==> config.mk <==
export PLATFORM = ihp-sg13g2
export DESIGN_NAME = ud_cnt_ctrl_flat
export DESIGN_NICKNAME = d
export VERILOG_FILES = /design/src/rtl/ud_cnt_ctrl_if.sv /design/src/rtl/ud_cnt_ctrl.sv /design/src/flat_wrapper.sv
export SDC_FILE = /design/constraint.sdc
export NUM_CORES = 1
export LEC_CHECK = 0
export ABC_CLOCK_PERIOD_IN_PS = 1700
export BUFFER_PORTS_ARGS = -buffer_cell sg13g2_buf_2
export CORE_UTILIZATION = 45
export CTS_BUF_LIST = sg13g2_buf_8
export DETAILED_ROUTE_END_ITERATION = 16
export HOLD_SLACK_MARGIN = 0.12
export PLACE_DENSITY = 0.69
export SLEW_MARGIN = 20
export SYNTH_ARGS = -nofsm -noshare
export SYNTH_HDL_FRONTEND = slang
export SYNTH_SLANG_ARGS = --single-unit
==> constraint.sdc <==
create_clock -name CLK -period 1.7 [get_ports CLK]
set_input_delay 0.255 -clock CLK [delete_from_list [all_inputs] [get_ports CLK]]
set_output_delay 0.255 -clock CLK [all_outputs]
set_load 0.05 [all_outputs]
==> src/rtl/ud_cnt_ctrl_if.sv <==
// ud_cnt_ctrl_if: sweep controller <-> environment bundle.
// Run control (START/ABORT/LO/HI/SWEEPS), counter link (Q/D/LD/UD/CE),
// and status (BUSY/DONE/ERR/SWEEP_CNT). slave = controller, master = env.
interface ud_cnt_ctrl_if #(
    parameter int W = 4
);
    logic         START;
    logic         ABORT;
    logic [W-1:0] LO;
    logic [W-1:0] HI;
    logic [3:0]   SWEEPS;
    logic [W-1:0] Q;
    logic [W-1:0] D;
    logic         LD;
    logic         UD;
    logic         CE;
    logic         BUSY;
    logic         DONE;
    logic         ERR;
    logic [3:0]   SWEEP_CNT;

    modport master (
        output START, ABORT, LO, HI, SWEEPS, Q,
        input  D, LD, UD, CE, BUSY, DONE, ERR, SWEEP_CNT
    );

    modport slave (
        input  START, ABORT, LO, HI, SWEEPS, Q,
        output D, LD, UD, CE, BUSY, DONE, ERR, SWEEP_CNT
    );
endinterface

==> src/rtl/ud_cnt_ctrl.sv <==
// ud_cnt_ctrl: drives an up/down counter through LO->HI->LO triangle sweeps.
// Ports: CLK, RST_ (sync, active low), bus (ud_cnt_ctrl_if.slave).
module ud_cnt_ctrl #(
    parameter int W = 4
) (
    input  logic         CLK,
    input  logic         RST_,
    ud_cnt_ctrl_if.slave bus
);
    typedef enum logic [2:0] {
        S_IDLE,
        S_LOAD,
        S_UP,
        S_DOWN,
        S_FIN
    } state_t;

    localparam logic [W-1:0] ONE = W'(1);

    state_t       state, nxt;
    logic [W-1:0] lo_q, hi_q, exp_q;
    logic [W-1:0] nxt_lo, nxt_hi, nxt_exp;
    logic [3:0]   swp_q, cnt_q;
    logic [3:0]   nxt_swp, nxt_cnt;
    logic         nxt_err;
    logic         mism;
    logic         run_n;

    logic [W-1:0] d_q;
    logic         ld_q, ud_q, ce_q;
    logic         busy_q, done_q, err_q;

    always_comb begin
        nxt     = state;
        nxt_lo  = lo_q;
        nxt_hi  = hi_q;
        nxt_swp = swp_q;
        nxt_exp = exp_q;
        nxt_cnt = cnt_q;
        nxt_err = 1'b0;
        mism    = (bus.Q != exp_q);
        unique case (state)
            S_IDLE: begin
                if (bus.START) begin
                    if ((bus.LO < bus.HI) && (bus.SWEEPS != 4'd0)) begin
                        nxt     = S_LOAD;
                        nxt_lo  = bus.LO;
                        nxt_hi  = bus.HI;
                        nxt_swp = bus.SWEEPS;
                        nxt_cnt = 4'd0;
                    end else begin
                        nxt_err = 1'b1;
                    end
                end
            end
            S_LOAD: begin
                nxt_exp = lo_q;
                nxt     = S_UP;
            end
            S_UP: begin
                if (mism) begin
                    nxt     = S_IDLE;
                    nxt_err = 1'b1;
                end else begin
                    nxt_exp = exp_q + ONE;
                    if (bus.Q == hi_q - ONE)
                        nxt = S_DOWN;
                end
            end
            S_DOWN: begin
                if (mism) begin
                    nxt     = S_IDLE;
                    nxt_err = 1'b1;
                end else begin
                    nxt_exp = exp_q - ONE;
                    if (bus.Q == lo_q + ONE) begin
                        nxt_cnt = cnt_q + 4'd1;
                        nxt     = (nxt_cnt == swp_q) ? S_FIN : S_UP;
                    end
                end
            end
            S_FIN: begin
                nxt = S_IDLE;
            end
            default: begin
                nxt = S_IDLE;
            end
        endcase
        // Abort overrides a mismatch or a normal step; run state is frozen.
        if ((state != S_IDLE) && bus.ABORT) begin
            nxt     = S_IDLE;
            nxt_err = 1'b1;
            nxt_exp = exp_q;
            nxt_cnt = cnt_q;
        end
    end

    assign run_n = (nxt == S_LOAD) || (nxt == S_UP) || (nxt == S_DOWN);

    // Outputs are registered from the next state, so they line up
    // exactly with the state they decode.
    always_ff @(posedge CLK) begin
        if (!RST_) begin
            state  <= S_IDLE;
            lo_q   <= '0;
            hi_q   <= '0;
            swp_q  <= 4'd0;
            exp_q  <= '0;
            cnt_q  <= 4'd0;
            d_q    <= '0;
            ld_q   <= 1'b0;
            ud_q   <= 1'b0;
            ce_q   <= 1'b0;
            busy_q <= 1'b0;
            done_q <= 1'b0;
            err_q  <= 1'b0;
        end else begin
            state  <= nxt;
            lo_q   <= nxt_lo;
            hi_q   <= nxt_hi;
            swp_q  <= nxt_swp;
            exp_q  <= nxt_exp;
            cnt_q  <= nxt_cnt;
            d_q    <= (nxt == S_LOAD) ? nxt_lo : '0;
            ld_q   <= (nxt == S_LOAD);
            ud_q   <= (nxt == S_UP);
            ce_q   <= run_n;
            busy_q <= run_n;
            done_q <= (nxt == S_FIN);
            err_q  <= nxt_err;
        end
    end

    // ABORT masks LD/CE in the same cycle so the counter holds the
    // value it showed when the abort was raised.
    assign bus.D         = d_q;
    assign bus.LD        = ld_q & ~bus.ABORT;
    assign bus.CE        = ce_q & ~bus.ABORT;
    assign bus.UD        = ud_q;
    assign bus.BUSY      = busy_q;
    assign bus.DONE      = done_q;
    assign bus.ERR       = err_q;
    assign bus.SWEEP_CNT = cnt_q;
endmodule

==> src/flat_wrapper.sv <==
// flat-port wrapper written by rule: the top's interface ports become plain ports
module ud_cnt_ctrl_flat 
#(
    parameter int W = 4
)
  (CLK, RST_, bus_START, bus_ABORT, bus_LO, bus_HI, bus_SWEEPS, bus_Q, bus_D, bus_LD, bus_UD, bus_CE, bus_BUSY, bus_DONE, bus_ERR, bus_SWEEP_CNT);
  ud_cnt_ctrl_if #(.W(W)) bus_i ();
  input  logic CLK;
  input  logic RST_;
  input wire logic [$bits(bus_i.START)-1:0] bus_START;
  input wire logic [$bits(bus_i.ABORT)-1:0] bus_ABORT;
  input wire logic [$bits(bus_i.LO)-1:0] bus_LO;
  input wire logic [$bits(bus_i.HI)-1:0] bus_HI;
  input wire logic [$bits(bus_i.SWEEPS)-1:0] bus_SWEEPS;
  input wire logic [$bits(bus_i.Q)-1:0] bus_Q;
  output wire logic [$bits(bus_i.D)-1:0] bus_D;
  output wire logic [$bits(bus_i.LD)-1:0] bus_LD;
  output wire logic [$bits(bus_i.UD)-1:0] bus_UD;
  output wire logic [$bits(bus_i.CE)-1:0] bus_CE;
  output wire logic [$bits(bus_i.BUSY)-1:0] bus_BUSY;
  output wire logic [$bits(bus_i.DONE)-1:0] bus_DONE;
  output wire logic [$bits(bus_i.ERR)-1:0] bus_ERR;
  output wire logic [$bits(bus_i.SWEEP_CNT)-1:0] bus_SWEEP_CNT;
  assign bus_i.START = bus_START;
  assign bus_i.ABORT = bus_ABORT;
  assign bus_i.LO = bus_LO;
  assign bus_i.HI = bus_HI;
  assign bus_i.SWEEPS = bus_SWEEPS;
  assign bus_i.Q = bus_Q;
  assign bus_D = bus_i.D;
  assign bus_LD = bus_i.LD;
  assign bus_UD = bus_i.UD;
  assign bus_CE = bus_i.CE;
  assign bus_BUSY = bus_i.BUSY;
  assign bus_DONE = bus_i.DONE;
  assign bus_ERR = bus_i.ERR;
  assign bus_SWEEP_CNT = bus_i.SWEEP_CNT;
  ud_cnt_ctrl #(.W(W)) u_core (.CLK(CLK), .RST_(RST_), .bus(bus_i));
endmodule
# Word level (Yosys, flattened, before mapping)
# Index checks and enable logic that the tools add are counted.
# word_totals
output_inout_bits,14
rom_bits,0
reg_bits,32
latchBits,0
mem_bits_rw,0
memories,0
elab_cells,77
in_bits,20
# classes
eq_ne,16
n_reduce_logical,14
add_sub_neg,5
muxes,25
div,0
n_shift,0
n_lt_le_gt_ge,1
n_bitwise,4
mul,0
# ops
cell,n
two-way mux 4 bit,9
two-way mux 3 bit,8
adder 4 x 1 -> 4 bit (second input constant),3
equality test 3 x 2 -> 1 bit (second input constant),4
equality test 4 bit,3
one-hot mux 3 bit (4 select lines),1
one-hot mux 4 bit (3 select lines),1
one-hot mux 4 bit (2 select lines),1
subtractor 4 x 1 -> 4 bit (second input constant),2
equality test 3 x 1 -> 1 bit (second input constant),2
inequality test 2 bit (second input constant),3
AND reduction 6 bit,1
nonzero test 3 bit,2
less-than comparator 4 bit,1
two-way mux 1 bit,4
inequality test 2 x 1 -> 1 bit (second input constant),2
inequality test 4 bit,1
AND reduction 4 bit,1
nonzero test 4 bit,1
equality test 3 bit (second input constant),1
logical NOT 3 bit,1
AND reduction 3 bit,1
bitwise AND 1 bit,2
logical AND 1 bit,2
6 further kinds,8

# Depth between registers and ports, before layout
# Gate-level depths: netlist of run 1.
# depth
depth_word,10
depth_mapped,8
depth_no_buf,6

# Worst setup path after synthesis of run 1
# OpenSTA, ideal clock, no wires.
# synth_timing
path_kind,flip-flop to flip-flop
from,register u_core.state[2]
to,register u_core.lo_q[2]
stages_incl_launch_ff,8
setup_time_ns,0.117
n_path_buf,1
arrival_time_ns,1.097
setup_slack_ns,0.486
synth_period_minus_slack_ns,1.214
t_required_ns,1.583
cell_sequence,dfrbpq_1 -> nor3_1 -> nand2_1 -> nor2_1 -> and2_1 -> buf_2 -> mux2_1 -> and2_1
# synth_between
elab_chain_len,2
# synth_lines
item,line,source
start: declaration,ud_cnt_ctrl.sv:20,"state_t state, nxt;"
start signal: assignment,ud_cnt_ctrl.sv:118,state <= nxt;
logical NOT 3 bit,ud_cnt_ctrl.sv:42,unique case (state)
two-way mux 4 bit,ud_cnt_ctrl.sv:42,
end signal: assignment,ud_cnt_ctrl.sv:119,lo_q <= nxt_lo;
end: declaration,ud_cnt_ctrl.sv:21,"logic [W-1:0] lo_q, hi_q, exp_q;"
# No other way between the ends.
# A chain may end at the register's enable or synchronous reset.

# Final worst setup path of run 1
# layout_timing
from,register u_core.state[1]
to,register u_core.swp_q[1]
# layout_between
elab_chain_len,2
# layout_lines
item,line,source
logical NOT 3 bit,ud_cnt_ctrl.sv:42,
AND reduction 3 bit (no source line),--,
end signal: assignment,ud_cnt_ctrl.sv:121,swp_q <= nxt_swp;
end: declaration,ud_cnt_ctrl.sv:23,"logic [3:0] swp_q, cnt_q;"
# No other way between the ends.

==> run_results.csv, run 1 <==
group,metric,value,unit
pwr,p_sw_share,17.8,%
setup_path,worstSetupStartpointType,"flip-flop",
setup_path,crit_type,"reg -> reg",
clocking,post-cts-setup-buffer-count,0,
layout,drive_above_1_share,16.4,%
clocking,cts_tree,"done",
pwr,p_sw,327,uW
clocking,cts_buffers,9,
place,dp_cells,277,
floorplanning,coreArea,0.00726,sq mm
place,gp_congestion,0.487,
synthesis,synth-seq-cells,31,
sta,drv_fanout,0,
layout,layout.nets,308,
clocking,clock-root-buffer,"buf_8",
clocking,clk_latency,170,ps
sta,final.setup_skew,2.54,ps
sta,grt_setup_unrepaired,"no",
detailed_routing,vias,1569,
floorplanning,die_x,123,um
pwr,cellLeakagePower,214,nW
detailed_routing,drc_errors,0,
detailed_routing,wl_metal2,3610,um
global_route,grt_pass1_wl,10400,um
place,dp_hpwl,5000,um
synthesis,synth_commonest_cells,"dfrbpq_1 (31), and2_1 (17), nor2b_1 (16), mux2_1 (15), nand2b_1 (14)",
worst_hold_path,min_path_cells,2,
synthesis,synth_area_leaders,"dfrbpq_1 (44%), mux2_1 (7.9%), xor2_1 (5.0%)",
sta,hold_ws,258,ps
sta,min_period,1340,ps
layout,syn_to_final_growth,21.0,%
place,port_buffers,33,
detailed_routing,ant_nets,0,
synthesis,syn_inst,213,
synthesis,synthFlopType,"dfrbpq_1",
layout,stdcell_count,287,
synthesis,synth-seq-area-share,43.9,%
setup_path,ff2ff_setup_slack,360,ps
worst_hold_path,hold_path.class,"in -> reg",
pwr,finalPower,1.84,mW
pwr,ir_drop,4380,uV
detailed_routing,routed_wl,6220,um
global_route,gr-total-overflow,0,
detailed_routing,wire_per_inst,21.7,um
setup_path,cp.arrival,1390,ps
setup_path,cp_data_required_time,1750,ps
sta,finalCritPeriodShare,78.8,%
synthesis,synth_area_leader_cell,"dfrbpq_1",
clocking,ctsResizeCount,0,
sta,slew_violations,0,
floorplanning,start_util,47.7,%
detailed_routing,wl_metal3,2500,um
synthesis,syn_area,0.00346,sq mm
synthesis,synth.most_common_cell,"dfrbpq_1",
floorplanning,placementRows,22,
outcome,status,"finished clean",
pwr,p_per_area,439,mW/mm^2
sta,fmax,0.747,GHz
setup_path,cp-end-kind,"flip-flop",
layout,antenna_cells,0,
pwr,pwr-share-seq,56.7,%
detailed_routing,first_pass_iters,4,
detailed_routing,wl_metal4,120,um
run,drv_cap,0,
clocking,postCtsHoldBufs,0,
clocking,cts.sinks,31,
setup_path,worstRegToRegCells,7,
global_route,grt_use_total,6.16,%
floorplanning,io_pins,34,
synthesis,yosysTopAreaCellShare,43.9,%
pwr,pwr-share-comb,10.9,%
floorplanning,die_y,123,um
synthesis,yosys_warnings,1,
pwr,internal_power,1.51,mW
detailed_routing,drtIter0Drc,59,
sta,hold_viol_final,0,
synthesis,syn_avg_cell_area,16.3,sq um
synthesis,yosys.cell_types.count,33,
clocking,clk_path_buf_depth,2,
sta,tightest_slew,292,ps
global_route,grt_pass1_vias,1641,
sta,tns,0,ps
setup_path,crit_fanout,7,
sta,relSlewSlack,88.4,%
floorplanning,die_area,0.0151,sq mm
global_route,grt_max_degree,9,
layout,finish.utilization,57.6,%
clocking,clkSlewWorstSetupHoldPaths,30,ps
floorplanning,taps,0,
sta,finalSetupViolations,0,
global_route,antenna_found_initial,0,
pwr,clkPwrFrac,32.4,%
detailed_routing,routed_via_density,5.47,
clocking,htreeDepth,3,
-- worst paths after layout --
check,from,endpoint
worst max-delay path,u_core.state[1],u_core.swp_q[1]
worst min-delay path,bus_LO[0],u_core.bus.D[0]
worst max register to register,u_core.state[1],u_core.swp_q[1]
worst min register to register,u_core.exp_q[3],u_core.exp_q[3]
-- power groups by stage --
| stage | clock network (mW) | logic, mW | registers (mW) |
|---|---|---|---|
| floorplan | 0 | 0.136 | 1.06 |
| global placement | 0 | 0.197 | 1.05 |
| detailed placement | 0 | 0.199 | 1.05 |
| CTS | 0.607 | 0.201 | 1.04 |
| global route | 0.640 | 0.223 | 1.05 |
| finish | 0.596 | 0.201 | 1.04 |
-- area by class of cell --
type                            instances  area (sq um)
Sequential cell                        31          1520
Fill cell                             398          3080
Inverter                                8          45.4
Multi-Input combinational cell        166          1820
Clock buffer                            9           212
Clock inverter                          1          5.44
Tie cell                               31           225
Timing Repair Buffer                   41           359
-- worst max-delay path, stage by stage (launching register included) --
cell	delay, ps
dfrbpq_1	220
nor3_1	170
nand2_1	130
nor2_1	120
nand2_1	170
buf_2	170
mux2_1	150
and2_1	90
-- sequential cells by signal (all words and copies together), names as in the netlist --
signal and count:
u_core.bus.D 4, u_core.bus.SWEEP_CNT 4, u_core.exp_q 4, u_core.hi_q 4, u_core.lo_q 4, u_core.swp_q 4
u_core.state 3, u_core.bus.ERR 1, u_core.bus.UD 1, u_core.ce_q 1, u_core.ld_q 1
-- kinds of logic after synthesis --
logic type / count (synthesis) / share of synthesized area (%)
buffers and inverters: 15 / 3.30
muxes: 16 / 8.44
AOI/OAI and AO/OA: 36 / 10.8
and+or+nand+nor: 98 / 26.7
DFF: 31 / 43.9
xor gates and xnor gates: 16 / 6.71
other: 1 / 0.210
-- placed cells by master (no fill, tap or decap), drive strengths merged, types with 6 or more instances in the layout --
| master | Yosys | final |
|---|---|---|
| inv | 8 | 9 |
| and2 | 17 | 17 |
| buf | 7 | 50 |
| nor2 | 12 | 12 |
| nand2b | 14 | 14 |
| o21ai | 12 | 12 |
| nor2b | 16 | 16 |
| a21oi | 10 | 10 |
| a22oi | 6 | 6 |
| nand2 | 9 | 9 |
| tiehi | 1 | 31 |
| xor2 | 12 | 12 |
| dfrbpq | 31 | 31 |
| mux2 | 16 | 16 |
-- routing by layer --
metal | GRT usage [%] | vias up | part of all wire (%)
Metal5 | 0 | - | 0
Metal4 | 0 | 0 | 1.9
Metal3 | 8.97 | 25 | 40
Metal2 | 16.7 | 663 | 58
Metal1 | - | 881 | -
-- through the flow --
stage / area (sq um) / worst slack, ps
after global placement: 3970 / 248
final: 4190 / 361
after CTS: 4190 / 354
after global routing: 4190 / 221
after detailed placement: 3970 / 245
after floorplan: 3680 / 486
Power figures use the tool's default switching activity.
==> run 2: changes to the inputs <==
--- a/config.mk
+++ b/config.mk
@@ -5,7 +5,8 @@
 export SDC_FILE = /design/constraint.sdc
 export NUM_CORES = 1
 export LEC_CHECK = 0
-export ABC_CLOCK_PERIOD_IN_PS = 1700
+export ABC_AREA = 1
+export ABC_CLOCK_PERIOD_IN_PS = 1300
 export BUFFER_PORTS_ARGS = -buffer_cell sg13g2_buf_2
 export CORE_UTILIZATION = 45
 export CTS_BUF_LIST = sg13g2_buf_8
==> constraint.sdc (replaced) <==
create_clock -name CLK -period 1.3 [get_ports CLK]
set_input_delay 0.195 -clock CLK [delete_from_list [all_inputs] [get_ports CLK]]
set_output_delay 0.195 -clock CLK [all_outputs]
set_load 0.05 [all_outputs]
==> run 2 against run 1 <==
Net effect: register-to-register slack worse by 280 ps; non-clock buffer count up 13; sequential cell count unchanged.
==> run_results.csv, run 2 <==
group,metric,value,unit
setup_path,cp_data_required_time,1360,ps
floorplanning,start_util,47.6,%
sta,min_period,1220,ps
setup_path,crit_type,"reg -> reg",
floorplanning,die_x,122,um
layout,mostFrequentLayoutCells,"nand2_1 (65), buf_2 (34), inv_1 (33), tiehi (31), dfrbpq_1 (27)",
global_route,antenna_found_initial,0,
sta,fmax,0.819,GHz
clocking,cts.sinks,31,
setup_path,r2r_end,"u_core.lo_q[3]",
run,drv_cap,0,
pwr,cellLeakagePower,198,nW
synthesis,yosysTopAreaCellShare,44.5,%
sta,finalSetupViolations,0,
sta,hold_viol_final,0,
clocking,clk_path_buf_depth,2,
setup_path,cp.arrival,1280,ps
clocking,cts_tree,"done",
global_route,gr-total-overflow,0,
clocking,clk_latency,170,ps
global_route,grt_max_degree,9,
synthesis,syn_area,0.00342,sq mm
detailed_routing,wire_per_inst,18.3,um
sta,finalCritPeriodShare,93.9,%
pwr,p_per_area,577,mW/mm^2
setup_path,worstSetupStartpointType,"flip-flop",
place,dp_cells,328,
floorplanning,coreArea,0.00719,sq mm
floorplanning,taps,0,
pwr,ir_drop,3660,uV
synthesis,yosys.cell_types.count,25,
floorplanning,die_area,0.0149,sq mm
detailed_routing,vias,1774,
synthesis,yosys_warnings,1,
layout,layout.nets,368,
layout,stdcell_count,347,
synthesis,synth_commonest_cells,"nand2_1 (66), inv_1 (32), dfrbpq_1 (31), nor2_1 (22), o21ai_1 (18)",
layout,syn_to_final_growth,26.1,%
detailed_routing,routed_wl,6350,um
setup_path,ff2ff_setup_slack,80,ps
clocking,cts_buffers,9,
global_route,grt_pass1_vias,1733,
place,dp_hpwl,5000,um
layout,layout_commonest_cell,"nand2_1",
detailed_routing,drtIter0Drc,80,
clocking,htreeDepth,3,
floorplanning,io_pins,34,
sta,final.setup_skew,2.10,ps
global_route,grt_use_total,6.40,%
clocking,clock-root-buffer,"buf_8",
setup_path,crit_fanout,8,
detailed_routing,first_pass_iters,4,
floorplanning,placementRows,22,
layout,antenna_cells,0,
synthesis,synth_area_leader_cell,"dfrbpq_1",
worst_hold_path,holdPathEnd,"u_core.hi_q[0]",
worst_hold_path,hold_path.class,"in -> reg",
synthesis,syn_avg_cell_area,13.3,sq um
sta,slew_violations,0,
layout,drive_above_1_share,19.0,%
detailed_routing,routed_via_density,5.11,
global_route,grt_pass1_wl,10100,um
worst_hold_path,min_from,"bus_HI[0]",
synthesis,synthFlopType,"dfrbpq_1",
sta,drv_fanout,0,
floorplanning,die_y,122,um
synthesis,synth_area_leaders,"dfrbpq_1 (44%), nand2_1 (14%), inv_1 (5.1%)",
setup_path,crit_start,"u_core.state[1]",
setup_path,worstRegToRegCells,9,
synthesis,synth.most_common_cell,"nand2_1",
setup_path,reg2reg_from,"u_core.state[1]",
detailed_routing,ant_nets,0,
place,gp_congestion,0.490,
clocking,clkSlewWorstSetupHoldPaths,30,ps
synthesis,syn_inst,256,
setup_path,cp-end-kind,"flip-flop",
synthesis,synth-seq-area-share,44.5,%
place,port_buffers,33,
sta,relSlewSlack,92.2,%
detailed_routing,drc_errors,0,
sta,tightest_slew,195,ps
outcome,status,"finished clean",
synthesis,synth-seq-cells,31,
sta,hold_ws,215,ps
worst_hold_path,min_path_cells,3,
clocking,postCtsHoldBufs,0,
[run 2: cell types whose count changed after synthesis, moves of 5 or more]
cell      previous run  this run
nor2_2               0         6
nand3_1              3        17
xnor2_1              4        12
and3_1               5         0
nand2_1              9        66
and2_1              17         0
nand2b_1            14         5
a21oi_1             10        16
xor2_1              12         2
nor2b_1             16         8
o21ai_1             12        18
nor2_1              12        22
mux2_1              15         0
inv_1                7        32
[run 2: critical path, cell delays in order (launching register included)]
cell,delay (ps)
dfrbpq_1,170
inv_1,60
nand3b_1,150
nor2b_2,100
nand3_1,150
buf_1,120
buf_1,70
inv_1,60
nor2_2,90
a21o_1,140
[run 2: cell type report]
class	instances	area, sq um
timing repair buffer	54	461
inverter	34	192
clock inverter	1	5.44
clock buffer	9	212
multi-input combinational	187	1690
fill	418	2880
sequential	31	1530
tie	31	225
[run 2: logic make-up (layout without fill, tap and decap cells)]
group	count (synthesis)	count (layout)	share of synthesized area [%]
buf+inv	37	98	6.69
compound gates	39	39	10.8
other cells	1	31	0.212
flops	31	31	44.5
xor+xnor	14	14	5.95
simple gates	134	134	31.9
[run 2: worst max path at each step]
stage,cells after the start,endpoint
2_1_floorplan,10,u_core.bus.SWEEP_CNT[1]
3_3_place_gp,13,u_core.bus.SWEEP_CNT[3]
3_5_place_dp,13,u_core.bus.SWEEP_CNT[0]
4_1_cts,9,u_core.bus.SWEEP_CNT[0]
5_1_grt,9,u_core.lo_q[1]
6_report,9,u_core.lo_q[3]
[run 2: per-layer routing]
layer   track usage, %  up-vias  routed length (um)
Metal1               -      982                   -
Metal2            16.4      760                3520
Metal3            9.98       32                2680
Metal4               0        0                 147
Metal5               0        -                   0
[run 2: repair_timing]
action / CTS / global route
endpoints found under the hold margin: 0 / 0
resized for setup: 0 / 9
setup buffers: 0 / 9
endpoints found under the setup margin: 0 / 18
[run 2: power by group]
group,total (mW),internal (mW),switching (mW)
logic,0.306,0.116,0.190
clock network,0.786,0.508,0.278
registers,1.39,1.37,0.0257
total,2.49,1.99,0.494
[run 2: stage by stage]
stage          setup slack [ps]  cell area, sq um  setup TNS [ps]  total power, mW  utilization [%]
2_1_floorplan              82.2              3630               0             1.61                -
3_3_place_gp               58.7              3990               0             1.69             55.6
3_5_place_dp               20.1              3990               0             1.69             55.6
4_1_cts                    28.1              4210               0             2.49             58.6
5_1_grt                   -34.4              4310            -173             2.58             59.9
6_report                   79.4              4310               0             2.49             59.9
==> run 3: changes to the inputs <==
--- a/config.mk
+++ b/config.mk
@@ -7,12 +7,13 @@
 export LEC_CHECK = 0
 export ABC_AREA = 1
 export ABC_CLOCK_PERIOD_IN_PS = 1300
-export BUFFER_PORTS_ARGS = -buffer_cell sg13g2_buf_2
+export BUFFER_PORTS_ARGS = -buffer_cell sg13g2_buf_1
 export CORE_UTILIZATION = 45
 export CTS_BUF_LIST = sg13g2_buf_8
 export DETAILED_ROUTE_END_ITERATION = 16
 export HOLD_SLACK_MARGIN = 0.12
 export PLACE_DENSITY = 0.69
+export REMOVE_ABC_BUFFERS = 1
 export SLEW_MARGIN = 20
 export SYNTH_ARGS = -nofsm -noshare
 export SYNTH_HDL_FRONTEND = slang
==> run 3 against run 2 <==
Net effect: clock power decreased by 0.9%; sequential share of layout area increased by 0.59 points; worst setup slack gained 49 ps; die area did not move; critical path depth increased by 1; register-to-register slack better by 50 ps; largest cell class unchanged.
==> run_results.csv, run 3 (synthesized netlist as in run 2, its figures left out) <==
group,metric,value,unit
floorplanning,coreArea,0.00719,sq mm
detailed_routing,routed_wl,6310,um
sta,finalCritPeriodShare,90.1,%
clocking,htreeDepth,3,
layout,mostFrequentLayoutCells,"nand2_1 (66), buf_1 (51), inv_1 (33), tiehi (31), dfrbpq_1 (26)",
sta,finalSetupViolations,0,
pwr,cellLeakagePower,198,nW
setup_path,cp.arrival,1210,ps
layout,antenna_cells,0,
run,drv_cap,0,
place,port_buffers,33,
setup_path,crit_fanout,5,
outcome,status,"finished clean",
sta,relSlewSlack,91.0,%
sta,final.setup_skew,3.29,ps
floorplanning,die_x,122,um
pwr,p_per_area,582,mW/mm^2
pwr,ir_drop,4830,uV
global_route,grt_use_total,6.37,%
place,dp_cells,333,
sta,fin_ws,128,ps
layout,layout_commonest_cell,"nand2_1",
setup_path,crit_type,"reg -> reg",
place,place_ws,10.1,ps
global_route,gr-total-overflow,0,
detailed_routing,ant_nets,0,
sta,tns,0,ps
floorplanning,die_area,0.0149,sq mm
sta,grt_setup_unrepaired,"no",
place,dp_hpwl,5100,um
clocking,cts.sinks,31,
floorplanning,taps,0,
clocking,cts_buffers,9,
global_route,grt_max_degree,9,
layout,syn_to_final_growth,24.2,%
layout,drive_above_1_share,9.20,%
floorplanning,start_util,47.6,%
layout,stdcell_count,348,
worst_hold_path,hold_path.class,"in -> reg",
clocking,clk_path_buf_depth,2,
detailed_routing,drtIter0Drc,82,
sta,min_period,1170,ps
sta,hold_viol_final,0,
sta,tightest_slew,227,ps
sta,fmax,0.853,GHz
detailed_routing,routed_via_density,4.99,
setup_path,cp-end-kind,"flip-flop",
clocking,cts_tree,"done",
clocking,clkSlewWorstSetupHoldPaths,30,ps
floorplanning,placementRows,22,
global_route,grt_pass1_wl,10100,um
place,gp_congestion,0.485,
detailed_routing,first_pass_iters,4,
clocking,clk_latency,170,ps
global_route,grt_pass1_vias,1714,
detailed_routing,wire_per_inst,18.1,um
setup_path,worstSetupStartpointType,"flip-flop",
sta,drv_fanout,0,
clocking,clock-root-buffer,"buf_8",
detailed_routing,drc_errors,0,
global_route,antenna_found_initial,0,
detailed_routing,vias,1736,
sta,slew_violations,0,
layout,layout.nets,369,
sta,hold_ws,216,ps
layout,finish.utilization,59.0,%
setup_path,cp_data_required_time,1340,ps
floorplanning,die_y,122,um
floorplanning,io_pins,34,
## run 3: changes by cell type in the layout (fill, tap and decap cells not counted), sizes merged
cell | before | now
buf | 63 | 64
## run 3: stage by stage
step                power [mW]  cell area, sq um
finish                    2.47              4240
global route              2.57              4240
CTS                       2.48              4180
detailed placement        1.69              3960
global placement          1.68              3960
floorplan                 1.60              3600
## run 3: power breakdown
part	internal, mW	switching (mW)
clock network	0.509	0.270
registers	1.37	0.0264
logic	0.106	0.188
total	1.98	0.485
## run 3: area by class of cell
class	count	area [sq um]
clock buffer	9	212
inverter	34	192
sequential	31	1530
tie	31	225
clock inverter	1	5.44
multi-input combinational	187	1670
timing repair buffer	55	412
fill	425	2940
## run 3: timing repair
action / in CTS / in global routing
gates resized for setup: 0 / 6
hold buffers: 0 / 0
setup buffers: 0 / 5
setup endpoints to repair: 0 / 15
## run 3: per-layer routing
layer	wire [um]	share of wire (%)	GRT usage (%)	vias up
Metal3	2470	39	9.21	33
Metal4	214	3.4	0	0
Metal2	3630	57	17.2	719
Metal1	-	-	-	984
Metal5	0	0	0	-
## run 3: worst max-delay path: stages, from the launching register on
cell and delay, ps:
dfrbpq_2 200, nand3_1 120, nand2_1 80, xnor2_1 100
nor2b_2 160, nor2_2 50, nor2b_2 80, nand2_2 90
nand2_1 50, nand2_1 50, nor2_1 70
## run 3: path summary, 6_finish.rpt
kind                                 startpoint                 endpoint  slack [ps]  cells after the start
worst max register to register   u_core.lo_q[0]  u_core.bus.SWEEP_CNT[0]         130                     10
worst max-delay path             u_core.lo_q[0]  u_core.bus.SWEEP_CNT[0]         130                     10
worst min register to register  u_core.swp_q[3]          u_core.swp_q[3]         300                      2
worst min-delay path              bus_SWEEPS[0]          u_core.swp_q[0]         220                      3
